File: src/rtl/ac_stage.sv
// Accumulate stage: per-channel signed accumulation of product vectors. On the
// last beat of a neuron each channel sum is scaled to fixed point and pushed
// into a 2-entry output buffer drained through a ready/valid handshake.
module ac_stage #(
   parameter int DATA_WIDTH = 16,
   parameter int ACC_WIDTH  = 32,
   parameter int CH         = 4,
   parameter int FRAC       = 8,
   parameter bit SAT        = 1'b1
) (
   input  logic                       clk,
   input  logic                       reset,
   input  logic                       mu_rdy,
   output logic                       mu_ack,
   input  logic [CH*DATA_WIDTH-1:0]   mu_data,
   input  logic                       off_new,
   output logic [CH*DATA_WIDTH-1:0]   ac_out,
   output logic [CH-1:0]              ac_ovf,
   output logic                       ac_rdy,
   input  logic                       ac_ack
);

   localparam logic [ACC_WIDTH-1:0]  AccMax = {1'b0, {(ACC_WIDTH-1){1'b1}}};
   localparam logic [ACC_WIDTH-1:0]  AccMin = {1'b1, {(ACC_WIDTH-1){1'b0}}};
   localparam logic [DATA_WIDTH-1:0] DatMax = {1'b0, {(DATA_WIDTH-1){1'b1}}};
   localparam logic [DATA_WIDTH-1:0] DatMin = {1'b1, {(DATA_WIDTH-1){1'b0}}};

   // Accumulator state
   logic [ACC_WIDTH-1:0]     acc_q [CH];
   logic [CH-1:0]            ovf_q;

   // Output buffer state
   logic [CH*DATA_WIDTH-1:0] buf_data_q [2];
   logic [CH-1:0]            buf_ovf_q [2];
   logic                     rd_ptr_q;
   logic                     wr_ptr_q;
   logic [1:0]               count_q;

   // Datapath
   logic [ACC_WIDTH:0]       ext_sum [CH];
   logic [ACC_WIDTH-1:0]     sum [CH];
   logic [ACC_WIDTH-1:0]     shifted [CH];
   logic [CH-1:0]            sum_ovf;
   logic [CH-1:0]            res_oor;
   logic [CH*DATA_WIDTH-1:0] res_data;
   logic [CH-1:0]            res_ovf;

   logic accept;
   logic push;
   logic pop;

   assign mu_ack = (count_q != 2'd2) && !reset;
   assign ac_rdy = (count_q != 2'd0) && !reset;
   assign ac_out = ac_rdy ? buf_data_q[rd_ptr_q] : '0;
   assign ac_ovf = ac_rdy ? buf_ovf_q[rd_ptr_q] : '0;

   assign accept = mu_rdy && mu_ack;
   assign push   = accept && off_new;
   assign pop    = ac_rdy && ac_ack;

   // Per-channel sum with saturate/wrap, then fixed-point conversion of the result
   always_comb begin
      res_data = '0;
      res_ovf  = '0;
      sum_ovf  = '0;
      res_oor  = '0;
      for (int i = 0; i < CH; i++) begin
         // One guard bit: the sum overflows when the top two bits disagree
         ext_sum[i] = {acc_q[i][ACC_WIDTH-1], acc_q[i]}
                    + {{(ACC_WIDTH+1-DATA_WIDTH){mu_data[i*DATA_WIDTH+DATA_WIDTH-1]}},
                       mu_data[i*DATA_WIDTH +: DATA_WIDTH]};
         sum_ovf[i] = ext_sum[i][ACC_WIDTH] ^ ext_sum[i][ACC_WIDTH-1];
         if (SAT && sum_ovf[i]) begin
            sum[i] = ext_sum[i][ACC_WIDTH] ? AccMin : AccMax;
         end else begin
            sum[i] = ext_sum[i][ACC_WIDTH-1:0];
         end
         shifted[i] = $signed(sum[i]) >>> FRAC;
         // In range only when all bits above the result sign bit match it
         res_oor[i] = !((&shifted[i][ACC_WIDTH-1:DATA_WIDTH-1]) ||
                        !(|shifted[i][ACC_WIDTH-1:DATA_WIDTH-1]));
         if (SAT && res_oor[i]) begin
            res_data[i*DATA_WIDTH +: DATA_WIDTH] = shifted[i][ACC_WIDTH-1] ? DatMin : DatMax;
         end else begin
            res_data[i*DATA_WIDTH +: DATA_WIDTH] = shifted[i][DATA_WIDTH-1:0];
         end
         res_ovf[i] = ovf_q[i] | sum_ovf[i] | res_oor[i];
      end
   end

   // Accumulators and sticky overflow flags; cleared when a neuron completes
   always_ff @(posedge clk) begin
      if (reset) begin
         for (int i = 0; i < CH; i++) begin
            acc_q[i] <= '0;
         end
         ovf_q <= '0;
      end else if (accept) begin
         for (int i = 0; i < CH; i++) begin
            acc_q[i] <= off_new ? '0 : sum[i];
         end
         ovf_q <= off_new ? '0 : (ovf_q | sum_ovf);
      end
   end

   // Two-entry output FIFO; push and pop together keep the occupancy
   always_ff @(posedge clk) begin
      if (reset) begin
         buf_data_q[0] <= '0;
         buf_data_q[1] <= '0;
         buf_ovf_q[0]  <= '0;
         buf_ovf_q[1]  <= '0;
         rd_ptr_q      <= 1'b0;
         wr_ptr_q      <= 1'b0;
         count_q       <= 2'd0;
      end else begin
         if (push) begin
            buf_data_q[wr_ptr_q] <= res_data;
            buf_ovf_q[wr_ptr_q]  <= res_ovf;
            wr_ptr_q             <= ~wr_ptr_q;
         end
         if (pop) begin
            rd_ptr_q <= ~rd_ptr_q;
         end
         case ({push, pop})
            2'b10:   count_q <= count_q + 2'd1;
            2'b01:   count_q <= count_q - 2'd1;
            default: count_q <= count_q;
         endcase
      end
   end

endmodule

File: config.mk
export PLATFORM = ihp-sg13g2
export DESIGN_NAME = ac_stage
export DESIGN_NICKNAME = d
export VERILOG_FILES = /design/src/rtl/ac_stage.sv
export SDC_FILE = /design/constraint.sdc
export NUM_CORES = 1
export LEC_CHECK = 0
export ABC_AREA = 0
export BUFFER_PORTS_ARGS = -buffer_cell sg13g2_buf_2
export CAP_MARGIN = 30
export CORE_ASPECT_RATIO = 1.4
export CORE_MARGIN = 20
export CORE_UTILIZATION = 55
export CTS_CLUSTER_SIZE = 8
export DETAILED_ROUTE_END_ITERATION = 10
export PLACE_DENSITY = 0.74
export RECOVER_POWER = 100
export SYNTH_ARGS = -nofsm -noshare
export SYNTH_HDL_FRONTEND = slang
export SYNTH_SLANG_ARGS = --single-unit
File: constraint.sdc
create_clock -name clk -period 2.95 [get_ports clk]
set_input_delay 0.4425 -clock clk [delete_from_list [all_inputs] [get_ports clk]]
set_output_delay 0.4425 -clock clk [all_outputs]
set_load 0.03 [all_outputs]
==> run summary, run 1 <==
CTS built an H-tree with a depth of 3. In this run the worst hold path is classified as flop to flop. The number of antenna diodes in the final layout is 0. The endpoint kind of the worst setup timing path is a flop. Hold timing on the final database bottoms out at a slack of 282 ps. STA classifies the critical path startpoint as a primary input. Final-report max-slew violation count: 0. TritonCTS built the clock tree.

After clock tree synthesis, the clock-pin slew on the worst setup and hold paths is 20 ps. The flow inserted 0 tap cells. The count of input and output buffers was 138; the remaining number of nets flagged by the antenna check after routing was 0. The detailed router's first-iteration violation count was 1,642.

Based on the critical path, the design can be clocked at up to 355 MHz. The post-synthesis cell type count was 40; the DRC violation count after routing was 0. Dividing the synthesized area by the synthesized cell count gives 12.9 µm². After synthesis the netlist holds a flip-flop and latch count of 273. The run gives 0 as the count of hold-fix buffers inserted at cts. The run gives 3,104 as the number of instances in the synthesized netlist. The first global-routing pass estimated 136,000 µm of wire.

The via density per instance was 6.51; the CTS buffer count was 44. After floorplanning, the core was sized to cover 71,500 µm². Timing analysis after detailed placement gives a worst setup slack of -0.287 ps.

Entering global routing, the biggest net connects 9 pins. The initial antenna violation count was 0. The logs give 8.76 mW for the internal power of the cells and 3,424 for the number of standard cells in the layout, taps in and fillers out. The tools report the post-CTS setup buffer count as 0.

Global routing used 11.6% of the available tracks across all layers. The worst setup path is of the primary input to flop kind. For this run, the post-layout net count is 3,488.

The aggregate global routing overflow came out at 0. The tools report the count of endpoints failing setup in the final report as 0. The via count of the first global-routing pass was 20,900. In the final timing run, aggregate negative setup slack is 0 ps.

In the finished design, the share of the clock period the worst path needs comes to 95.4%. At the end of routability-driven placement, the weighted congestion stood at 0.545. Share of total power consumed by net switching: 24.0%. Sequential cells account for 48.6% of the total power.

Summed over all nets, the switching power comes to 2.77 mW. Share of the synthesized area in the top cell type: 33.3%. In this run, placement finished with an instance count of 3,373. Setup repair after global routing left no endpoint under its margin. The count of max-cap constraint violations came out at 0. The layout overhead on the synthesized area works out to 9.46%. The library cells used most frequently in the layout, excluding fill and tap cells, are sg13g2_nand2_1 (375), sg13g2_buf_1 (325), sg13g2_o21ai_1 (312). The minimum period implied by the final worst setup slack was 2810 ps; the combinational fraction of design power was 19.5%. In this run the deepest clock path goes through 3 buffers. The wire-length estimate of the detail-placed layout is 69,800 µm. In this run the cell area of the synthesized design comes to 40,100 µm². Dividing the detail-routed wire length by the instance count gives 25.4 µm.

The post-cts resize count was 0; the vertical die dimension was 360 µm. The clock root buffer master was sg13g2_buf_16. The run gives 1930 nW as the cell leakage power. For this design, the sink count on the clock tree is 273. The pre-antenna-repair detailed-routing pass consisted of 5 iterations. At the pin with the least slew margin, the transition time is 580 ps. The die covers 96,500 µm². The clock network is responsible for 31.8% of the overall power. Setup slack on the critical path of the routed design comes to 136 ps.

The logs give 1 for the number of warning messages in the yosys log and 15.0 ps for the clock tree skew after final layout. The dominant cell type by area after synthesis is sg13g2_dfrbpq_1. Across all layers, the routed design uses 22,300 vias. The share of post-route cells with drive strength above 1 came out at 5.05%.

The tools report the total wirelength of the detailed-routed design as 87,100 µm. The die is 268 µm wide. For this run, the leading register cell type out of synthesis is sg13g2_dfrbpq_1. The tools report the peak supply drop as 0.00741 V. The hold violation total from the final report is 0, and the worst slew slack as a fraction of its limit is 76.9%.

Leaving out fill and tap cells, the most frequent cell in the layout is sg13g2_nand2_1. The run finished with clean final reports. The number of max-fanout violations in the final report is 0. In the post-synthesis netlist, the biggest area contributors are sg13g2_dfrbpq_1 (33%), sg13g2_o21ai_1 (7.1%), sg13g2_nand2_1 (6.8%).

The clock reaches the later pin of the worst-skew pair after 280 ps. In this run the power density over the cells is 263 nW/µm². Of all nets on the critical path, the largest fanout is 8. The tools report the arrival time at the worst endpoint as 2940 ps. The share of the yosys chip area belonging to registers came out at 33.3%. The data required time at the worst endpoint was 3080 ps. The tools report the number of primary I/O pins as 139.

The initial core utilization was 56.1%; the number of rows created at floorplan was 83.
-- layer usage --
| layer | vias to the layer above | part of all wire [%] | GRT usage (%) | wire length (µm) |
|---|---|---|---|---|
| Metal5 | - | 0.083 | 0 | 72 |
| Metal4 | 8 | 7.9 | 0.814 | 6840 |
| Metal3 | 1056 | 41 | 16.5 | 35700 |
| Metal2 | 10200 | 51 | 30.8 | 44400 |
| Metal1 | 11100 | - | - | - |
-- metrics by stage --
step           utilization [%]  power (mW)  cell area (µm²)
6_report                  61.4        11.5            43900
5_1_grt                   61.4        12.0            43900
4_1_cts                   61.7        11.5            44100
3_5_place_dp              58.5        7.87            41800
3_3_place_gp              58.5        7.80            41800
2_1_floorplan                -        7.39            42100
-- critical path, stage by stage --
cell	delay, ps
sg13g2_buf_2	100
sg13g2_inv_1	140
sg13g2_buf_1	180
sg13g2_nor4_1	520
sg13g2_and4_1	340
sg13g2_nand3_1	120
sg13g2_a21oi_1	170
sg13g2_buf_1	280
sg13g2_buf_1	250
sg13g2_o21ai_1	190
sg13g2_nand2_1	90
sg13g2_nand3_1	110
-- sequential cells by signal, indices dropped and copies added, names as in the netlist, named ones only --
signal,flops
count_q,2
acc_q,128
buf_data_q,128
buf_ovf_q,8
rd_ptr_q,1
ovf_q,4
wr_ptr_q,1
-- power groups by stage --
stage	logic (mW)	registers, mW	clock network, mW
after floorplan	1.88	5.51	0
after global routing	2.49	5.63	3.84
after global placement	2.17	5.63	0
final	2.25	5.61	3.67
after detailed placement	2.22	5.65	0
after CTS	2.24	5.61	3.70
-- cells in the mapped netlist, types with 10 or more instances --
cell type	count
sg13g2_a21o_1	83
sg13g2_a21oi_1	274
sg13g2_a21oi_2	10
sg13g2_a221oi_1	44
sg13g2_a22oi_1	105
sg13g2_and2_1	60
sg13g2_and3_1	23
sg13g2_and4_1	20
sg13g2_buf_1	255
sg13g2_buf_2	118
sg13g2_buf_4	29
sg13g2_dfrbpq_1	273
sg13g2_inv_1	113
sg13g2_mux2_1	20
sg13g2_nand2_1	374
sg13g2_nand2b_1	32
sg13g2_nand3_1	145
sg13g2_nand3b_1	17
sg13g2_nand4_1	30
sg13g2_nor2_1	240
sg13g2_nor2b_1	113
sg13g2_nor3_1	71
sg13g2_nor4_1	39
sg13g2_nor4_2	11
sg13g2_o21ai_1	312
sg13g2_or2_1	45
sg13g2_or3_1	19
sg13g2_or4_1	15
sg13g2_xnor2_1	127
sg13g2_xor2_1	53
-- logic make-up after synthesis --
logic type / count (synthesis) / synth area share [%]
compound gates: 828 / 20.7
flops: 273 / 33.3
mux: 21 / 0.954
other cells: 1 / 0.0181
buf+inv: 528 / 10.6
xor+xnor: 180 / 6.51
simple gates: 1273 / 27.9
-- layout make-up --
| type | instances | area (µm²) |
|---|---|---|
| clock buffer | 50 | 2270 |
| clock inverter | 1 | 5.44 |
| fill | 3917 | 27600 |
| inverter | 116 | 637 |
| multi-input combinational | 2302 | 22400 |
| sequential | 273 | 13400 |
| tie | 273 | 1980 |
| timing repair buffer | 409 | 3200 |
-- final timing paths --
check | startpoint | to | slack, ps | depth (start not counted)
max | mu_data[63] | buf_data_q[1][61]$_SDFFCE_PN0P_ | 140 | 12
min | ovf_q[1]$_SDFFE_PP0P_ | ovf_q[1]$_SDFFE_PP0P_ | 280 | 2
max reg2reg | acc_q[2][15]$_SDFFCE_PP0P_ | buf_data_q[1][34]$_SDFFCE_PN0P_ | 180 | 15
min reg2reg | ovf_q[1]$_SDFFE_PP0P_ | ovf_q[1]$_SDFFE_PP0P_ | 280 | 2
(Power assumes the default switching activity.)
==> run 2, diff against run 1 <==
==> constraint.sdc (replaced) <==
create_clock -name clk -period 2.95 [get_ports clk]
set_input_delay 0.1475 -clock clk [delete_from_list [all_inputs] [get_ports clk]]
set_output_delay 0.1475 -clock clk [all_outputs]
set_load 0.03 [all_outputs]
==> run 2 against run 1 <==
Compared with the run above:
- sequential cell count unchanged
- first-iteration DRC count down 5.7%
- non-clock buffer count is 2 lower
- via count decreased by 1.1%
- sequential share of layout area about the same
==> run summary, run 2 (synthesis gave the netlist of run 1 again) <==
The clock root buffer master was sg13g2_buf_16. The run gives 86,600 µm as the total wirelength of the detailed-routed design. The most common library cell in the layout ignoring fill and taps was sg13g2_nand2_1.

The number of rows created at floorplan was 83; the clock tree skew after final layout was 7.88 ps. The initial core utilization is 56.1%, and the number of max-fanout violations in the final report is 0. STA classifies the critical path startpoint as a flop. Along the worst path, the maximum fanout reaches 8. The floorplan step defined a core boundary enclosing 71,500 µm². The repair_antennas step left the layout with diodes totalling 0.

The via count of the first global-routing pass is 21,000, and the largest net degree at the start of global routing is 9. The flow ran to the end, and the final reports show no timing, DRC or antenna violations. The remaining number of nets flagged by the antenna check after routing was 0. The die is 268 µm wide. The total global routing track utilization came out at 11.5%.

Cell internal power was estimated by the tool at 8.76 mW. The number of hold buffers added after CTS was 0. The logs give 273 for the clock sink count and 190 ps for the setup slack of the most critical reg-to-reg path.

Global routing finished with a remaining overflow of 0. Pin placement for this block handled 139 I/O pins. Initial antenna violation count: 0. Traced cell by cell, the critical path runs through buf_1, nand4_1, nor4_2, a22oi_1, o21ai_1, a21oi_2, nand2_1, a22oi_1, nor3_1, and4_1, a22oi_1, nand2b_2, buf_1, o21ai_1.

The endpoint kind of the worst setup timing path is a flop. In the layout the commonest cells are sg13g2_nand2_1 (375), sg13g2_buf_1 (314), sg13g2_o21ai_1 (312). The largest stage delay on the critical path came out at 260 ps. The class of the tightest hold or removal check was primary input to flop.

The worst slew slack as a fraction of its limit was 77.8%. The final-report max-slew violation count is 0. The hold violation total from the final report is 0. For the worst setup path, the data arrival time is 2890 ps.

Buffers inserted during clock tree synthesis total 44. Cell with the largest stage delay on the worst path: sg13g2_nand2b_2. No sink is reached through more buffers than the 3 on the longest clock path. The count of input and output buffers is 138, and the combinational fraction of design power is 19.6%. The net count of the finished layout is 3,486. The peak supply drop was 0.00931 V; the clock network fraction of total power was 31.7%. The number of iterations in the first detailed-routing pass was 7; the vertical die dimension was 360 µm. In this run the power density over the cells is 262 nW/µm². Of the total power, the share spent switching nets is 23.8%. The tool flagged a number of max-cap violations equal to 0. Per report_power, the sequential group accounts for 48.7% of the total. After layout, the design draws a total of 11.5 mW.

The kind of cell with the highest combined delay along the critical path is simple AND/OR/NAND/NOR gates. The post-route netlist has 5.41% of its cells at a drive strength greater than 1. The worst setup slack after layout is 193 ps, and the count of endpoints failing setup in the final report is 0. The run gives 1910 nW as the cell leakage power.

The number of vias in the routed layout was 22,000. The H-tree was split into 3 levels. The routability congestion estimate is 0.562, and the first-pass GRT wire length is 136,000 µm.

Dividing the final minimum period by the clock period gives 93.5%. The number of buffers and inverters on the critical path is 2. Clock-pin slew was measured on the worst setup and hold paths at 20 ps. The maximum clock frequency came out at 363 MHz.

Most frequent cell on the critical path: sg13g2_a22oi_1. The detailed router finished its first iteration with 1,549 violations. Across the placement rows, the number of tap cells is 0.

The total net switching power is 2.74 mW. The floorplan step defined a die boundary enclosing 96,500 µm². The largest registers in the layout are acc_q x128, buf_data_q x128, buf_ovf_q x8. By startpoint and endpoint, the worst setup path is classified as flop to flop. In the routed design, unresolved DRC markers number 0. The worst path in the final design needs a cycle of 2760 ps, including I/O delays and setup. Clock latency on the worst-skew pair, taken at its later pin, is 280 ps. The HPWL after detailed placement is 68,600 µm. In the routed layout, each cell is associated on average with a via count of 6.44. At the worst endpoint, the required time is 3080 ps.

For the pin with the worst max-slew slack, the measured transition is 557 ps. Dividing the detail-routed wire length by the instance count gives 25.3 µm. TritonCTS built the clock tree. From synthesis to final layout, the design area changed by 9.52%. For the pre-CTS worst setup slack, the log shows 77.0 ps.
## run 2: changes by cell type in the layout (fill, tap and decap cells not counted), sizes merged
| cell | before | now |
|---|---|---|
| buf | 459 | 457 |
## run 2: repair_timing
action | 4_1_cts | 5_1_grt
gates resized for setup | 0 | 1
endpoints found under the setup margin | 0 | 84
setup buffers | 0 | 30
## run 2: final timing paths
path | from | to | depth (start not counted)
max | acc_q[1][18]$_SDFFCE_PP0P_ | buf_data_q[0][18]$_SDFFCE_PN0P_ | 14
min | mu_data[32] | acc_q[2][0]$_SDFFCE_PP0P_ | 4
max reg2reg | acc_q[1][18]$_SDFFCE_PP0P_ | buf_data_q[0][18]$_SDFFCE_PN0P_ | 14
min reg2reg | ovf_q[1]$_SDFFE_PP0P_ | ovf_q[1]$_SDFFE_PP0P_ | 2
## run 2: metal layers
layer   track usage (%)  vias to the layer above  routed length, µm
Metal1                -                    11100                  -
Metal2             30.5                    10000              45100
Metal3             16.5                      960              35400
Metal4            0.805                       12               5980
Metal5                0                        -                 96
## run 2: layout make-up
| class | instances | area (µm²) |
|---|---|---|
| clock inverters | 1 | 5.44 |
| repair buffers | 407 | 3210 |
| fillers | 3988 | 27600 |
| multi-input cells | 2302 | 22500 |
| flip-flops and latches | 273 | 13400 |
| tie cells | 273 | 1980 |
| clock buffers | 50 | 2270 |
| inverters | 116 | 637 |
## run 2: power by group through the flow
stage | Sequential, mW | Combinational, mW | Clock [mW]
after CTS | 5.60 | 2.21 | 3.69
after global routing | 5.63 | 2.48 | 3.82
after detailed placement | 5.64 | 2.19 | 0
after global placement | 5.63 | 2.14 | 0
final | 5.60 | 2.25 | 3.65
after floorplan | 5.51 | 1.88 | 0
## run 2: metrics by stage
step | area, µm² | setup TNS [ps] | hold WS [ps] | util, % | std cells
after CTS | 43800 | 0 | 94.2 | 61.2 | 3392
after global placement | 41500 | 0 | 274 | 58.0 | 3341
final | 43900 | 0 | 137 | 61.4 | 3422
after floorplan | 42100 | 0 | 260 | - | 3376
after global routing | 43900 | -40.1 | 111 | 61.4 | 3422
after detailed placement | 41500 | 0 | 278 | 58.0 | 3341
## run 2: tightest hold or removal path: stages
cell            delay [ps]
sg13g2_buf_2            60
sg13g2_nor3_1           40
sg13g2_o21ai_1          90
sg13g2_o21ai_1          40
